<file path="src/rtl/car_motion_scheduler.sv">
`default_nettype none
// ============================================================================
//  Module      : car_motion_scheduler
//  Description : Collective (SCAN) scheduler for a single 7-floor car.
//                Latches hall/car calls, chooses the serving direction,
//                times floor-to-floor travel, decides where to stop and
//                hands the car to the door controller.
//  Ports       : clk, reset (sync, active-high), i_enable (0 = freeze),
//                i_hall_up_btn/i_hall_dn_btn/i_car_btn (bit n = floor n+1),
//                i_door_state (1 = door open),
//                o_current_floor (1..7), o_current_dir (UP=10, DOWN=01,
//                STOP=00), o_moving (door controller reset),
//                o_up_pending/o_dn_pending/o_car_pending (latched calls)
//  Revision    : 1.0  initial release
// ============================================================================
module car_motion_scheduler #(
    parameter int CLK_PER_FLOOR = 100000000,
    parameter int DOOR_TIMEOUT  = 1000000000
) (
    input  logic       clk,
    input  logic       reset,
    input  logic       i_enable,
    input  logic [6:0] i_hall_up_btn,
    input  logic [6:0] i_hall_dn_btn,
    input  logic [6:0] i_car_btn,
    input  logic       i_door_state,
    output logic [2:0] o_current_floor,
    output logic [1:0] o_current_dir,
    output logic       o_moving,
    output logic [6:0] o_up_pending,
    output logic [6:0] o_dn_pending,
    output logic [6:0] o_car_pending
);

    localparam int              c_cnt_w     = $clog2(CLK_PER_FLOOR);
    localparam int              c_door_w    = $clog2(DOOR_TIMEOUT);
    localparam logic [c_cnt_w-1:0]  c_cnt_load = c_cnt_w'(CLK_PER_FLOOR - 1);
    localparam logic [c_door_w-1:0] c_door_last = c_door_w'(DOOR_TIMEOUT - 1);
    localparam logic [1:0]      c_dir_stop  = 2'b00;
    localparam logic [1:0]      c_dir_up    = 2'b10;
    localparam logic [1:0]      c_dir_dn    = 2'b01;
    // No up call exists at the top floor, no down call at the bottom floor.
    localparam logic [6:0]      c_up_valid  = 7'b0111111;
    localparam logic [6:0]      c_dn_valid  = 7'b1111110;

    typedef enum logic [1:0] {
        S_IDLE = 2'd0,
        S_MOVE = 2'd1,
        S_DOOR = 2'd2
    } state_t;

    state_t                r_state, w_state_nx;
    logic [2:0]            r_floor, w_floor_nx;
    logic [1:0]            r_dir,   w_dir_nx;
    logic [c_cnt_w-1:0]    r_cnt,   w_cnt_nx;
    logic [c_door_w-1:0]   r_dcnt,  w_dcnt_nx;
    logic                  r_seen,  w_seen_nx;
    logic [6:0]            r_up, r_dn, r_car;
    logic [6:0]            w_clr_up, w_clr_dn, w_clr_car;

    logic [6:0]            w_all, w_here, w_arr_here;
    logic [2:0]            w_arr_floor;
    logic                  w_ahead_up, w_ahead_dn, w_ahead_cur;
    logic                  w_arr_ahead, w_arr_hall_dir, w_arr_hall_opp, w_arr_stop;

    // One-hot mask of the given floor.
    function automatic logic [6:0] floor_mask(input logic [2:0] f);
        logic [6:0] m;
        for (int i = 0; i < 7; i++) m[i] = (3'(i + 1) == f);
        return m;
    endfunction

    // Floors strictly beyond f in the given direction (up=1 / down=0).
    function automatic logic [6:0] beyond_mask(input logic [2:0] f, input logic up);
        logic [6:0] m;
        for (int i = 0; i < 7; i++) m[i] = up ? (3'(i + 1) > f) : (3'(i + 1) < f);
        return m;
    endfunction

    // Call bookkeeping at the current floor and at the floor being reached.
    always_comb begin
        w_all       = r_up | r_dn | r_car;
        w_here      = floor_mask(r_floor);
        w_ahead_up  = |(w_all & beyond_mask(r_floor, 1'b1));
        w_ahead_dn  = |(w_all & beyond_mask(r_floor, 1'b0));
        w_ahead_cur = ((r_dir == c_dir_up) && w_ahead_up) ||
                      ((r_dir == c_dir_dn) && w_ahead_dn);

        // Saturate at the end floors so the car can never leave 1..7.
        w_arr_floor = r_floor;
        if (r_dir == c_dir_up && r_floor != 3'd7)
            w_arr_floor = r_floor + 3'd1;
        else if (r_dir == c_dir_dn && r_floor != 3'd1)
            w_arr_floor = r_floor - 3'd1;

        w_arr_here     = floor_mask(w_arr_floor);
        w_arr_ahead    = |(w_all & beyond_mask(w_arr_floor, r_dir == c_dir_up));
        w_arr_hall_dir = (r_dir == c_dir_up) ? |(r_up & w_arr_here) : |(r_dn & w_arr_here);
        w_arr_hall_opp = (r_dir == c_dir_up) ? |(r_dn & w_arr_here) : |(r_up & w_arr_here);
        w_arr_stop     = |(r_car & w_arr_here) || w_arr_hall_dir || !w_arr_ahead;
    end

    // Next-state logic.
    always_comb begin
        w_state_nx = r_state;
        w_floor_nx = r_floor;
        w_dir_nx   = r_dir;
        w_cnt_nx   = r_cnt;
        w_dcnt_nx  = r_dcnt;
        w_seen_nx  = r_seen;
        w_clr_up   = '0;
        w_clr_dn   = '0;
        w_clr_car  = '0;

        case (r_state)
            S_IDLE: begin
                if (w_ahead_cur) begin
                    w_state_nx = S_MOVE;
                    w_cnt_nx   = c_cnt_load;
                end else if (w_ahead_up) begin
                    w_dir_nx   = c_dir_up;
                    w_state_nx = S_MOVE;
                    w_cnt_nx   = c_cnt_load;
                end else if (w_ahead_dn) begin
                    w_dir_nx   = c_dir_dn;
                    w_state_nx = S_MOVE;
                    w_cnt_nx   = c_cnt_load;
                end else if (|(w_all & w_here)) begin
                    // Door must never open with STOP: a lone car call picks UP.
                    if (|(r_up & w_here))      w_dir_nx = c_dir_up;
                    else if (|(r_dn & w_here)) w_dir_nx = c_dir_dn;
                    else                       w_dir_nx = c_dir_up;
                    w_state_nx = S_DOOR;
                    w_dcnt_nx  = '0;
                    w_seen_nx  = 1'b0;
                    w_clr_car  = w_here;
                    if (w_dir_nx == c_dir_up) w_clr_up = w_here;
                    else                      w_clr_dn = w_here;
                end else begin
                    w_dir_nx = c_dir_stop;
                    w_clr_up = w_here;
                    w_clr_dn = w_here;
                end
            end

            S_MOVE: begin
                if (r_cnt != '0) begin
                    w_cnt_nx = r_cnt - 1'b1;
                end else begin
                    w_floor_nx = w_arr_floor;
                    if (!w_arr_ahead && w_arr_hall_opp)
                        w_dir_nx = {r_dir[0], r_dir[1]};
                    if (w_arr_stop) begin
                        w_state_nx = S_DOOR;
                        w_dcnt_nx  = '0;
                        w_seen_nx  = 1'b0;
                        w_clr_car  = w_arr_here;
                        if (w_dir_nx == c_dir_up) w_clr_up = w_arr_here;
                        else                      w_clr_dn = w_arr_here;
                    end else begin
                        w_cnt_nx = c_cnt_load;
                    end
                end
            end

            S_DOOR: begin
                // Calls at this floor in the serving direction are absorbed
                // by the open door rather than causing a second stop.
                w_clr_car = w_here;
                if (r_dir == c_dir_up) w_clr_up = w_here;
                else                   w_clr_dn = w_here;
                w_seen_nx = r_seen | i_door_state;
                w_dcnt_nx = r_dcnt + 1'b1;
                if ((r_seen && !i_door_state) || (r_dcnt == c_door_last))
                    w_state_nx = S_IDLE;
            end

            default: w_state_nx = S_IDLE;
        endcase
    end

    always_ff @(posedge clk) begin
        if (reset) begin
            r_state <= S_IDLE;
            r_floor <= 3'd1;
            r_dir   <= c_dir_stop;
            r_cnt   <= '0;
            r_dcnt  <= '0;
            r_seen  <= 1'b0;
            r_up    <= '0;
            r_dn    <= '0;
            r_car   <= '0;
        end else if (i_enable) begin
            r_state <= w_state_nx;
            r_floor <= w_floor_nx;
            r_dir   <= w_dir_nx;
            r_cnt   <= w_cnt_nx;
            r_dcnt  <= w_dcnt_nx;
            r_seen  <= w_seen_nx;
            // A press in the same cycle as a clear wins.
            r_up    <= (r_up  & ~w_clr_up)  | (i_hall_up_btn & c_up_valid);
            r_dn    <= (r_dn  & ~w_clr_dn)  | (i_hall_dn_btn & c_dn_valid);
            r_car   <= (r_car & ~w_clr_car) | i_car_btn;
        end
    end

    assign o_current_floor = r_floor;
    assign o_current_dir   = r_dir;
    assign o_moving        = (r_state == S_MOVE);
    assign o_up_pending    = r_up;
    assign o_dn_pending    = r_dn;
    assign o_car_pending   = r_car;

endmodule
`default_nettype wire
</file>
<file path="config.mk">
export PLATFORM = ihp-sg13g2
export DESIGN_NAME = car_motion_scheduler
export DESIGN_NICKNAME = d
export VERILOG_FILES = /design/src/rtl/car_motion_scheduler.sv
export SDC_FILE = /design/constraint.sdc
export NUM_CORES = 1
export LEC_CHECK = 0
export BUFFER_PORTS_ARGS = -buffer_cell sg13g2_buf_4
export CAP_MARGIN = 20
export CORE_MARGIN = 35
export CORE_UTILIZATION = 45
export DETAILED_ROUTE_END_ITERATION = 12
export PLACE_DENSITY_LB_ADDON = 0.12
export SYNTH_ARGS = -nofsm -noshare
export SYNTH_HDL_FRONTEND = slang
export SYNTH_SLANG_ARGS = --single-unit
</file>
<file path="constraint.sdc">
create_clock -name clk -period 2.4 [get_ports clk]
set_input_delay 0 -clock clk [delete_from_list [all_inputs] [get_ports clk]]
set_output_delay 0 -clock clk [all_outputs]
set_load 0.01 [all_outputs]
</file>
<file path="ihp-sg13g2_excerpts/config.mk">
# From ihp-sg13g2/config.mk (excerpt)
# The design's config.mk overrides what is set with ?=.
export DONT_USE_CELLS += \
sg13g2_lgcp_1 \
sg13g2_sighold \
sg13g2_slgcp_1 \
sg13g2_dfrbp_2
export IO_PLACER_V ?= Metal2
export IO_PLACER_H ?= Metal3
export MIN_ROUTING_LAYER    ?= Metal2
export MAX_ROUTING_LAYER    ?= Metal5
</file>
<file path="ihp-sg13g2_excerpts/tech.lef">
# From ihp-sg13g2/lef/sg13g2_tech.lef (excerpt)
LAYER Metal1
  TYPE ROUTING ;
  DIRECTION HORIZONTAL ;
  PITCH 0.42 ;
  WIDTH 0.16 ;
END Metal1
LAYER Metal2
  TYPE ROUTING ;
  DIRECTION VERTICAL ;
  PITCH 0.48 ;
  WIDTH 0.20 ;
END Metal2
LAYER Metal3
  TYPE ROUTING ;
  DIRECTION HORIZONTAL ;
  PITCH 0.42 ;
  WIDTH 0.20 ;
END Metal3
LAYER Metal4
  TYPE ROUTING ;
  DIRECTION VERTICAL ;
  PITCH 0.48 ;
  WIDTH 0.20 ;
END Metal4
LAYER Metal5
  TYPE ROUTING ;
  DIRECTION HORIZONTAL ;
  PITCH 0.42 ;
  WIDTH 0.20 ;
END Metal5
# From ihp-sg13g2/lef/sg13g2_stdcell.lef (excerpt)
SITE CoreSite
  CLASS CORE ;
  SIZE 0.48 BY 3.78 ;
END CoreSite
</file>
<file path="ihp-sg13g2_excerpts/setRC.tcl">
# From ihp-sg13g2/setRC.tcl (excerpt)
# kohm/um and pF/um, for estimates until the routed wires are extracted.
set_layer_rc -layer Metal2 -resistance 2.53519E-03 -capacitance 1.69121E-04
set_layer_rc -layer Metal3 -resistance 1.54329E-03 -capacitance 1.82832E-04
set_layer_rc -layer Metal4 -resistance 6.31424E-04 -capacitance 1.66454E-04
set_layer_rc -layer Metal5 -resistance 6.84051E-04 -capacitance 8.57431E-05
set_wire_rc -signal -resistance 2.07259E-03 -capacitance 1.73072E-04
set_wire_rc -clock -resistance 2.48603E-03 -capacitance 1.44812E-04
</file>
<file path="ihp-sg13g2_excerpts/cells.lib">
/* Parts of the Liberty data used for synthesis and timing (excerpt, values as in the source). It
   holds, for a selection of cell families, the type with the most instances after synthesis of the
   first run. It also covers part of the worst setup path after layout of the first run. Some of
   that path's arcs have their delay table, in full. Further tables are examples, with their first
   few index points only. Other cells, attributes and tables are omitted. */
/* ihp-sg13g2/lib/sg13g2_stdcell_typ_1p20V_25C.lib */
library (sg13g2_stdcell_typ_1p20V_25C) {
  delay_model : table_lookup;
  capacitive_load_unit (1,pf);
  leakage_power_unit : "1pW";
  time_unit : "1ns";
  voltage_unit : "1V";
  input_threshold_pct_fall : 50;
  input_threshold_pct_rise : 50;
  nom_temperature : 25;
  nom_voltage : 1.2;
  output_threshold_pct_fall : 50;
  output_threshold_pct_rise : 50;
  slew_lower_threshold_pct_fall : 20;
  slew_lower_threshold_pct_rise : 20;
  slew_upper_threshold_pct_fall : 80;
  slew_upper_threshold_pct_rise : 80;
  operating_conditions (sg13g2_stdcell_typ_1p20V_25C) {
    process : 1;
    temperature : 25;
    voltage : 1.2;
  }
  power_lut_template (POWER_7x7ds1) {
    variable_1 : input_transition_time;
    variable_2 : total_output_net_capacitance;
  }
  lu_table_template (TIMING_DELAY_7x7ds1) {
    variable_1 : input_net_transition;
    variable_2 : total_output_net_capacitance;
  }
  power_lut_template (passive_POWER_7x1ds1) {
    variable_1 : input_transition_time;
  }
  cell (sg13g2_buf_2) {
    area : 9.072;
    pin (X) {
      direction : "output";
      function : "A";
      timing () {
        related_pin : "A";
        timing_sense : positive_unate;
        timing_type : combinational;
        cell_rise (TIMING_DELAY_7x7ds1) {
          index_1 ("0.0186, 0.0966, 0.174, 0.3294, 0.6408, 1.263, 2.5074");
          index_2 ("0.001, 0.0468, 0.078, 0.1296, 0.216, 0.36, 0.6");
          values ( \
            "0.0560683, 0.126202, 0.169967, 0.241918, 0.362315, 0.562233, 0.895548", \
            "0.0935084, 0.164723, 0.20844, 0.280341, 0.400506, 0.601202, 0.934418", \
            "0.117733, 0.190429, 0.234213, 0.306203, 0.42641, 0.626761, 0.960431", \
            "0.152792, 0.229717, 0.272788, 0.344359, 0.46425, 0.664215, 0.997503", \
            "0.200937, 0.287749, 0.330368, 0.401223, 0.520785, 0.719891, 1.05289", \
            "0.26609, 0.368462, 0.411913, 0.48229, 0.601108, 0.800279, 1.13212", \
            "0.354724, 0.48041, 0.528316, 0.600564, 0.719995, 0.917843, 1.24889" \
          );
        }
      }
    }
    pin (A) {
      direction : "input";
      capacitance : 0.00261926;
    }
  }
  cell (sg13g2_dfrbpq_1) {
    area : 48.9888;
    cell_leakage_power : 510.516;
    pin (Q) {
      direction : "output";
      function : "IQ";
      timing () {
        related_pin : "CLK";
        timing_sense : non_unate;
        timing_type : rising_edge;
        cell_rise (TIMING_DELAY_7x7ds1) {
          index_1 ("0.0186, 0.0966, 0.174, 0.3294, 0.6408, 1.263, 2.5074");
          index_2 ("0.001, 0.0234, 0.039, 0.0648, 0.108, 0.18, 0.3");
          values ( \
            "0.156312, 0.221556, 0.264872, 0.336742, 0.456284, 0.655461, 0.98727", \
            "0.193883, 0.259702, 0.303134, 0.374646, 0.494267, 0.693571, 1.02603", \
            "0.219552, 0.28525, 0.328671, 0.400172, 0.519756, 0.718981, 1.05283", \
            "0.258003, 0.323679, 0.367198, 0.438686, 0.558207, 0.75734, 1.0894", \
            "0.313349, 0.378983, 0.422406, 0.494019, 0.613563, 0.812697, 1.14462", \
            "0.389671, 0.455303, 0.498808, 0.570266, 0.689911, 0.889149, 1.22102", \
            "0.492522, 0.55849, 0.601935, 0.673454, 0.793027, 0.992345, 1.32417" \
          );
        }
      }
    }
    pin (CLK) {
      direction : "input";
      capacitance : 0.00276968;
      internal_power () {
        rise_power (passive_POWER_7x1ds1) {
          index_1 ("0.0186, 0.0966");
          values ( \
            "0.0110468, 0.0106605" \
          );
        }
      }
    }
    pin (D) {
      direction : "input";
      capacitance : 0.00141962;
    }
    pin (RESET_B) {
      direction : "input";
      capacitance : 0.00508666;
    }
    ff (IQ,IQN) {
      clear : "RESET_B'";
      clocked_on : "CLK";
      next_state : "D";
    }
  }
  cell (sg13g2_nand2_1) {
    area : 7.2576;
    cell_leakage_power : 81.2456;
    pin (Y) {
      direction : "output";
      function : "!(A*B)";
    }
    pin (A) {
      direction : "input";
      capacitance : 0.00288593;
    }
    pin (B) {
      direction : "input";
      capacitance : 0.00297812;
    }
  }
  cell (sg13g2_o21ai_1) {
    area : 9.072;
    cell_leakage_power : 126.64;
    pin (Y) {
      direction : "output";
      function : "!((A1+A2)*B1)";
      internal_power () {
        related_pin : "B1";
        rise_power (POWER_7x7ds1) {
          index_1 ("0.0186, 0.0966");
          index_2 ("0.001, 0.0234");
          values ( \
            "0.00172614, 0.00224959", \
            "0.00156982, 0.00200902" \
          );
        }
      }
    }
    pin (A1) {
      direction : "input";
      capacitance : 0.00337155;
    }
    pin (A2) {
      direction : "input";
      capacitance : 0.0033406;
    }
    pin (B1) {
      direction : "input";
      capacitance : 0.00320963;
    }
  }
}
</file>
### Cells and area after synthesis of the first run, for the excerpt's cell types

Instances and area
* o21ai_1: number 111, total area 1007.0 sq um
* nand2_1: number 95, total area 689.5 sq um
* dfrbpq_1: number 86, total area 4213.0 sq um
* buf_2: number 15, total area 136.1 sq um
* other types (38): number 594, total area 6351.3 sq um
* all cells: number 901, total area 12396.9 sq um

### Slew, load and delay along the final worst setup path of the first run

Extracted parasitics: loads include the wires, and delays are computed at the effective capacitance, not at the whole load.

* path type: flip-flop to flip-flop
* clock arrival at the launching flip-flop: 0.2975 ns

Arcs
* dfrbpq_1: pins CLK->Q, transitions rise->rise, input wire delay 0.0000 ns, slew at the input 0.0288 ns, output load 0.0399 pF, arc delay 0.2720 ns, arrival at the output 0.5695 ns
* buf_2: pins A->X, transitions rise->rise, input wire delay 0.0005 ns, slew at the input 0.1666 ns, output load 0.0340 pF, arc delay 0.1673 ns, arrival at the output 0.7374 ns
* nor2b_2: pins B_N->Y, transitions rise->rise, input wire delay 0.0004 ns, slew at the input 0.0812 ns, output load 0.0331 pF, arc delay 0.2037 ns, arrival at the output 0.9414 ns
* nor2_1: pins B->Y, transitions rise->fall, input wire delay 0.0009 ns, slew at the input 0.1610 ns, output load 0.0058 pF, arc delay 0.0730 ns, arrival at the output 1.0154 ns
* mux2_1: pins S->X, transitions fall->fall, input wire delay 0.0000 ns, slew at the input 0.0494 ns, output load 0.0039 pF, arc delay 0.1289 ns, arrival at the output 1.1443 ns
* a221oi_1: pins B1->Y, transitions fall->rise, input wire delay 0.0000 ns, slew at the input 0.0407 ns, output load 0.0122 pF, arc delay 0.2040 ns, arrival at the output 1.3483 ns
* nand4_1: pins A->Y, transitions rise->fall, input wire delay 0.0002 ns, slew at the input 0.2129 ns, output load 0.0168 pF, arc delay 0.2561 ns, arrival at the output 1.6046 ns
* and2_1: pins B->X, transitions fall->fall, input wire delay 0.0003 ns, slew at the input 0.2331 ns, output load 0.0196 pF, arc delay 0.1834 ns, arrival at the output 1.7883 ns
* o21ai_1: pins A1->Y, transitions fall->rise, input wire delay 0.0003 ns, slew at the input 0.0732 ns, output load 0.0099 pF, arc delay 0.1504 ns, arrival at the output 1.9390 ns
* buf_2: pins A->X, transitions rise->rise, input wire delay 0.0001 ns, slew at the input 0.1500 ns, output load 0.0443 pF, arc delay 0.1778 ns, arrival at the output 2.1169 ns
* buf_1: pins A->X, transitions rise->rise, input wire delay 0.0009 ns, slew at the input 0.1005 ns, output load 0.0237 pF, arc delay 0.1510 ns, arrival at the output 2.2688 ns
* a21oi_2: pins A1->Y, transitions rise->fall, input wire delay 0.0004 ns, slew at the input 0.1031 ns, output load 0.0045 pF, arc delay 0.0738 ns, arrival at the output 2.3430 ns
* nor3_1: pins B->Y, transitions fall->rise, input wire delay 0.0000 ns, slew at the input 0.0474 ns, output load 0.0028 pF, arc delay 0.0965 ns, arrival at the output 2.4395 ns

* arrival: 2.4395 ns
* required time: 2.5668 ns
* path slack: 0.1272 ns

==> summary.md, run 1 <==
| Metric | Value |
|---|---|
| Max cap viols | 0 |
| Reg clk slew, reported paths | roughly 30 ps |
| Worst EP arrival | about 2400 ps |
| Multi-input gate area | ~7000 sq um |
| DR WL/cell | between 20 and 30 um |
| Type of origin of the critical path | flop |
| CTS tree | built |
| Status | finished with violations |
| First-pass GRT wire length | ~46000 um |
| Leakage | 828.7 nW |
| Normalized max-slew margin | 0.7847 |
| Vias in the first global route | roughly 6900 |
| F_max | ~0.44 GHz |
| Filler Cells Inserted | 1584 |
| WHS Path Cells | 3 |
| Routed vias | around 7200 |
| Max-fanout violation count | 1 |
| CP Data Required Time | 2570 ps |
| Min-delay src | i_car_btn[0] |
| Metal4 WL | just over 2000 um |
| Synthesis-to-layout area growth | 19.33% |
| CTS Buf Count | 17 |
| CTS H-Tree Depth | 4 |
| Syn avg cell area | ~14 sq um |
| Vias per cell | 6.495 |
| Longest Clk Path Bufs | 2 |
| Worst Tran Pin Value | 539.7 ps |
| DRC Markers | 0 |
| Crit Path Category | flop to flop |
| Clock Sinks | 86 |
| Total GRT Usage | 0.07108 |
| Period utilization | 0.9470 |
| # IOs | 52 |
| Ant diodes | 0 |
| Die outline area | 55690 sq um |
| Netlist cell types | 42 |
| Metal3 WL | between 10000 and 15000 um |
| Final setup violation count | 0 |
| Core outline area | roughly 27000 sq um |
| RR Startpoint | o_current_floor[0]$_SDFFE_PP1P_ |
| Max Slew Vio Count | 0 |
| Failing checks | fanout limit |
| Largest net degree at the start of global routing | 17 |
| Final wirelength | 29930 um |
| Crit path from | o_current_floor[0]$_SDFFE_PP1P_ |
| CP dominant cell by count | buf_2 |
| Die width | 236.0 um |
| ANT nets after route | 0 |
| Fin Clk Skew | roughly 14 ps |
| Min Clock Period, post-route | 2273 ps |
| Cells after Synth | 901 |
| Peak VDD IR | ~8.4 mV |
| CP max stage delay | 270 ps |
| Syn. warnings | 1 |
| Worst-Skew Late Latency | a little over 300 ps |
| Layout cell share with drive strength beyond 1 | 0.1075 |
| Starting Density | 0.4606 |
| Pwr/cell area | between 200 and 300 nW/um^2 |
| Worst R2R Path Depth | 12 |
| Hold Fails Final Rpt | 0 |
| Primary FF master, synth | dfrbpq_1 |
| N_taps | 0 |
| Post-route setup TNS | 0 ps |
| Port buffer count | about 50 |
| GP Congestion | approximately 0.52 |
| Slowest CP cell | dfrbpq_1 |
| Clk root buf | buf_8 |
| Register area | 4215 sq um |
| Commonest non-fill, non-tap cells in the layout | 111 x o21ai_1, 95 x nand2_1, 93 x buf_1, 86 x tiehi, 85 x dfrbpq_1 |
| Critical path cell sequence | buf_2 -> nor2b_2 -> nor2_1 -> mux2_1 -> a221oi_1 -> nand4_1 -> and2_1 -> o21ai_1 -> buf_2 -> buf_1 -> a21oi_2 -> nor3_1 |
| Worst hold path class | input pin to flop |
| Die height | 236.0 um |
| RSZ-0062 raised after global routing | true |
| Register-to-Register Setup Slack | between 100 and 150 ps |
| Reg2Reg Capture Point | r_cnt[2]$_SDFFE_PP0P_ |
| Design Power | 4.358 mW |
| DR pass1 iterations | 4 |
| Critical Path Fanout Max | 8 |
| Antenna violations before repair | 0 |
| Rows | 43 |
| Final HPWL DP | approximately 23000 um |
| Register area share after synthesis | 0.3398 |
| WL Metal2 | around 15000 um |
| Commonest non-fill, non-tap cell in the layout | o21ai_1 |
| Initial DRC Count | ~600 |
| FF+latch count, synth | 86 |
| WHS Endpoint | o_car_pending[0]$_SDFFE_PP0P_ |
| Grt ovf | 0 |
| Final Net Count | 1133 |
| Mapped Area | 12400 sq um |
| Crit end category | flop |
==> worst max-delay path by stage <==
| stage | endpoint | slack (ps) | cells past startpoint |
|---|---|---|---|
| 6_report | r_cnt[2]$_SDFFE_PP0P_ | 130 | 12 |
| 2_1_floorplan | r_cnt[26]$_SDFFE_PP0P_ | 540 | 14 |
| 5_1_grt | r_cnt[23]$_SDFFE_PP0P_ | -3 | 12 |
| 3_5_place_dp | r_dcnt[19]$_SDFFE_PP0P_ | 150 | 11 |
| 4_1_cts | r_dcnt[17]$_SDFFE_PP0P_ | 130 | 11 |
| 3_3_place_gp | r_cnt[2]$_SDFFE_PP0P_ | 160 | 12 |
==> where the power goes <==
part | switching (mW) | internal [mW] | total [mW]
clock network | 0.484 | 1.01 | 1.50
registers | 0.0655 | 2.04 | 2.11
logic | 0.434 | 0.318 | 0.752
==> repair_timing <==
| action | CTS | global route |
|---|---|---|
| endpoints found under the setup margin | 0 | 11 |
| setup buffers | 0 | 13 |
| hold buffers | 18 | 0 |
| hold endpoints to repair | 19 | 0 |
| resized for setup | 0 | 2 |
==> cell usage after synthesis, types with 15 or more instances <==
| library cell | number | area share |
|---|---|---|
| o21ai_1 | 111 | 0.081 |
| nand2_1 | 95 | 0.056 |
| dfrbpq_1 | 86 | 0.34 |
| a21oi_1 | 75 | 0.055 |
| nor2_1 | 64 | 0.037 |
| inv_1 | 42 | 0.018 |
| a221oi_1 | 36 | 0.042 |
| nor3_1 | 33 | 0.024 |
| or3_1 | 31 | 0.032 |
| nand3_1 | 30 | 0.022 |
| buf_1 | 29 | 0.017 |
| nor2b_1 | 28 | 0.020 |
| and2_1 | 27 | 0.020 |
| a22oi_1 | 24 | 0.021 |
| buf_4 | 18 | 0.021 |
| buf_2 | 15 | 0.011 |
| nand2b_1 | 15 | 0.011 |
==> flip-flops by register name (all words and copies together) (netlist names) <==
signal / flops
o_dn_pending: 7
o_current_floor: 3
r_seen: 1
o_current_dir: 2
r_state: 2
r_cnt: 27
o_up_pending: 7
r_dcnt: 30
o_car_pending: 7
==> cell type report <==
| cell class | count | share of cell area |
|---|---|---|
| inverters | 43 | 0.01594 |
| repair buffers | 183 | 0.1388 |
| clock buffers | 17 | 0.05065 |
| tie cells | 86 | 0.04219 |
| clock inverters | 10 | 0.003679 |
| flip-flops and latches | 86 | 0.2849 |
| multi-input cells | 691 | 0.4638 |
==> stage by stage <==
| step | area [sq um] | util | setup slack, ps | instances | hold slack, ps |
|---|---|---|---|---|---|
| finish | 14790 | 0.5496 | 127.2 | 1116 | 24.84 |
| global route | 14790 | 0.5496 | -2.587 | 1116 | 1.370 |
| CTS | 14690 | 0.5459 | 126.8 | 1103 | 2.818 |
| detailed placement | 13600 | 0.5052 | 150.0 | 1058 | 162.3 |
| global placement | 13600 | 0.5052 | 158.5 | 1058 | 158.3 |
| floorplan | 13010 | - | 543.9 | 986 | 116.9 |
==> layer usage <==
layer   part of all wire  GRT usage
Metal5            0.0012          0
Metal2              0.50     0.1794
Metal4             0.068   0.001720
Metal3              0.43     0.1104
==> cells by family (layout without fill, tap and decap cells) <==
| group | Yosys count | after routing | share of synthesized area |
|---|---|---|---|
| xor+xnor | 2 | 2 | 0.002342 |
| simple gates | 412 | 412 | 0.3113 |
| flops | 86 | 86 | 0.3398 |
| other cells | 1 | 86 | 0.0005854 |
| mux | 10 | 10 | 0.01800 |
| buf+inv | 123 | 253 | 0.1061 |
| compound gates | 267 | 267 | 0.2218 |
==> worst max-delay path, delay by kind of cell (launching register included) <==
family	cells	cell delay, ps
compound gates	3	420
flops	1	270
mux	1	130
simple gates	5	810
buf+inv	3	500
No activity file was read; power rests on OpenSTA's default activity.
==> run 2: changes to the inputs <==
--- a/config.mk
+++ b/config.mk
@@ -7,10 +7,12 @@
 export LEC_CHECK = 0
 export BUFFER_PORTS_ARGS = -buffer_cell sg13g2_buf_4
 export CAP_MARGIN = 20
+export CORE_ASPECT_RATIO = 0.5
 export CORE_MARGIN = 35
 export CORE_UTILIZATION = 45
 export DETAILED_ROUTE_END_ITERATION = 12
 export PLACE_DENSITY_LB_ADDON = 0.12
+export SETUP_SLACK_MARGIN = 0.4
 export SYNTH_ARGS = -nofsm -noshare
 export SYNTH_HDL_FRONTEND = slang
 export SYNTH_SLANG_ARGS = --single-unit
==> run 2 against run 1 <==
  * The flow still finishes with violations (fanout limit)
  * First-iteration DRC count is 2.7% lower
  * Non-clock buffer count up 104
  * Utilization increased by 6.4 points
  * Clock power barely moved
  * Highest routed layer unchanged
==> summary.md, run 2 (synthesis gave the netlist of run 1 again) <==
| Metric | Value |
|---|---|
| Status | finished with violations (unchanged) |
| Failing checks | fanout limit (unchanged) |
| Die height | 187.4 um (was 236.0 um) |
| Die outline area | 57100 sq um (was 55690 sq um) |
| Initial DRC Count | 579 (was 595) |
| Min-delay src | i_car_btn[0] (unchanged) |
| Fin area | 16300 sq um (was 14790 sq um) |
| Final wirelength | 33120 um (was 29930 um) |
| Max Slew Vio Count | 0 (unchanged) |
| Synthesis-to-layout area growth | 31.49% (was 19.33%) |
| Critical Path Fanout Max | 7 (was 8) |
| Dpl cell area | 13450 sq um (was 13600 sq um) |
| DR WL/cell | 27.14 um (was 26.82 um) |
| Max-fanout violation count | 1 (unchanged) |
| Rows | 30 (was 43) |
| Critical path cell sequence | buf_2 -> nand2_2 -> a221oi_1 -> buf_1 -> buf_2 -> buf_1 -> buf_1 -> buf_1 -> buf_1 -> buf_1 -> buf_1 -> buf_1 -> buf_2 -> nor4_2 -> nand2_1 -> nand3_1 -> or3_1 -> a21oi_2 (was buf_2 -> nor2b_2 -> nor2_1 -> mux2_1 -> a221oi_1 -> nand4_1 -> and2_1 -> o21ai_1 -> buf_2 -> buf_1 -> a21oi_2 -> nor3_1) |
| Clk root buf | buf_8 (unchanged) |
| Crit end category | flop (unchanged) |
| F_max | 0.4602 GHz (was 0.4400 GHz) |
| Starting Density | 0.4667 (was 0.4606) |
| Levels on crit path | 18 (was 12) |
| Total GRT Usage | 0.07090 (was 0.07108) |
| CTS Buf Count | 17 (unchanged) |
| Final setup violation count | 0 (unchanged) |
| Setup crit end | r_state[1]$_SDFFE_PP0P_ (was r_cnt[2]$_SDFFE_PP0P_) |
| Biggest register | r_dcnt (unchanged) |
| CP max stage delay | 250 ps (was 270 ps) |
| Clock Sinks | 86 (unchanged) |
| Multi-input gate area | 7209 sq um (was 6862 sq um) |
| Die width | 304.7 um (was 236.0 um) |
| Final Net Count | 1237 (was 1133) |
| Longest Clk Path Bufs | 2 (unchanged) |
| Final HPWL DP | 23870 um (was 23310 um) |
| Core outline area | 26560 sq um (was 26920 sq um) |
| Register-to-Register Setup Slack | 230 ps (was 130 ps) |
| Worst R2R Path Depth | 18 (was 12) |
| Crit path from | o_current_floor[1]$_SDFFE_PP0P_ (was o_current_floor[0]$_SDFFE_PP1P_) |
| Ant diodes | 0 (unchanged) |
| Port buffer count | 49 (unchanged) |
| Fin Clk Skew | 13.32 ps (was 14.40 ps) |
| Grt ovf | 0 (unchanged) |
| DR pass1 iterations | 5 (was 4) |
| Routed vias | 7848 (was 7248) |
| CTS H-Tree Depth | 4 (unchanged) |
| ANT nets after route | 0 (unchanged) |
| Worst Tran Pin Value | 538.7 ps (was 539.7 ps) |
| Min Clock Period, post-route | 2173 ps (was 2273 ps) |
| Largest net degree at the start of global routing | 17 (unchanged) |
| Peak VDD IR | 4.796 mV (was 8.437 mV) |
| Crit Path Category | flop to flop (unchanged) |
| Normalized max-slew margin | 0.7851 (was 0.7847) |
| CP dominant cell by count | buf_1 (was buf_2) |
| RR Startpoint | o_current_floor[1]$_SDFFE_PP0P_ (was o_current_floor[0]$_SDFFE_PP1P_) |
| Antenna violations before repair | 0 (unchanged) |
| Post-route setup TNS | 0 ps (unchanged) |
| Register area | 4229 sq um (was 4215 sq um) |
| Reg2Reg Capture Point | r_state[1]$_SDFFE_PP0P_ (was r_cnt[2]$_SDFFE_PP0P_) |
| DRC Markers | 0 (unchanged) |
| RSZ-0062 raised after global routing | true (unchanged) |
| Vias in the first global route | 7275 (was 6948) |
| Hold Fails Final Rpt | 0 (unchanged) |
| # IOs | 52 (unchanged) |
| Crit path max-delay family | buffers and inverters (was simple AND/OR/NAND/NOR gates) |
| Period utilization | 0.9053 (was 0.9470) |
| Max cap viols | 0 (unchanged) |
| Leakage | 739.3 nW (was 828.7 nW) |
| Slowest CP cell | dfrbpq_2 (was dfrbpq_1) |
| N_taps | 0 (unchanged) |
| Type of origin of the critical path | flop (unchanged) |
| Worst hold path class | input pin to flop (unchanged) |
| Largest regs | r_dcnt x30, r_cnt x27 (unchanged) |
| Vias per cell | 6.433 (was 6.495) |
| GP Congestion | 0.4998 (was 0.5239) |
| Worst EP arrival | 2340 ps (was 2440 ps) |
| Filler Cells Inserted | 1433 (was 1584) |
| Layout cell share with drive strength beyond 1 | 0.1951 (was 0.1075) |
| Worst-Skew Late Latency | 300 ps (was 310 ps) |
| Max FFs per register | 30 (unchanged) |
| CP Data Required Time | 2570 ps (about the same) |
| Buf/Inv on CP | 11 (was 3) |
| CTS tree | built (unchanged) |
| Final core occ | 0.6137 (was 0.5496) |
| Pwr/cell area | 279.2 nW/um^2 (was 294.5 nW/um^2) |
| First-pass GRT wire length | 49180 um (was 45960 um) |
| Reg clk slew, reported paths | 30 ps (about the same) |
| Commonest non-fill, non-tap cells in the layout | 154 x buf_1, 111 x o21ai_1, 87 x nand2_1, 86 x tiehi, 77 x dfrbpq_1 (was 111 x o21ai_1, 95 x nand2_1, 93 x buf_1, 86 x tiehi, 85 x dfrbpq_1) |
| Commonest non-fill, non-tap cell in the layout | buf_1 (was o21ai_1) |
## run 2: layer usage
layer,wire (um),part of all wire,up-vias,track usage
Metal4,2546,0.077,21,0.001597
Metal1,-,-,3823,-
Metal3,14350,0.43,432,0.1160
Metal2,16040,0.48,3572,0.1699
Metal5,180,0.0054,-,0.001127
## run 2: area by class of cell
cell class	count	area share
Multi-Input combinational cell	691	0.4422
Sequential cell	86	0.2594
Timing Repair Buffer	287	0.1962
Clock buffer	17	0.04597
Tie cell	86	0.03829
Inverter	43	0.01458
Clock inverter	10	0.003339
## run 2: how the worst min path moves through the flow
stage / endpoint / depth (start not counted) / slack, ps
after detailed placement: r_cnt[2]$_SDFFE_PP0P_ / 2 / 180
after CTS: o_car_pending[0]$_SDFFE_PP0P_ / 3 / 3
after global routing: o_car_pending[0]$_SDFFE_PP0P_ / 3 / 20
final: o_car_pending[0]$_SDFFE_PP0P_ / 3 / 20
after floorplan: o_dn_pending[3]$_SDFFE_PP0P_ / 2 / 120
after global placement: r_cnt[2]$_SDFFE_PP0P_ / 2 / 180
## run 2: worst register-to-register path: cells and delay by family, from the launching register on
kind                   cells  stage delay (ps)
AO/OA/AOI/OAI              2              270
flip-flops                 1              250
AND/OR/NAND/NOR            5              530
buffers and inverters     11              990
## run 2: report_power, final
part	internal [mW]	switching, mW
sequential	2.05	0.0696
clock	1.01	0.504
combinational	0.415	0.504
## run 2: stage by stage
| step | std cells | hold WS [ps] | power (mW) | setup slack (ps) |
|---|---|---|---|---|
| 4_1_cts | 1168 | 3.054 | 4.424 | 368.6 |
| 6_report | 1220 | 17.74 | 4.551 | 227.2 |
| 3_5_place_dp | 1057 | 184.0 | 2.809 | 104.9 |
| 3_3_place_gp | 1057 | 184.5 | 2.800 | 146.9 |
| 2_1_floorplan | 986 | 116.9 | 2.613 | 543.9 |
| 5_1_grt | 1220 | 24.00 | 4.706 | 161.0 |
## run 2: what timing repair did
item                       4_1_cts  5_1_grt
gates resized for setup         46      113
setup endpoints to repair       81       86
setup buffers                   66       52
gates cloned                     0        0
pin swaps                       32      108
hold endpoints to repair        19        0
hold buffers                    18        0
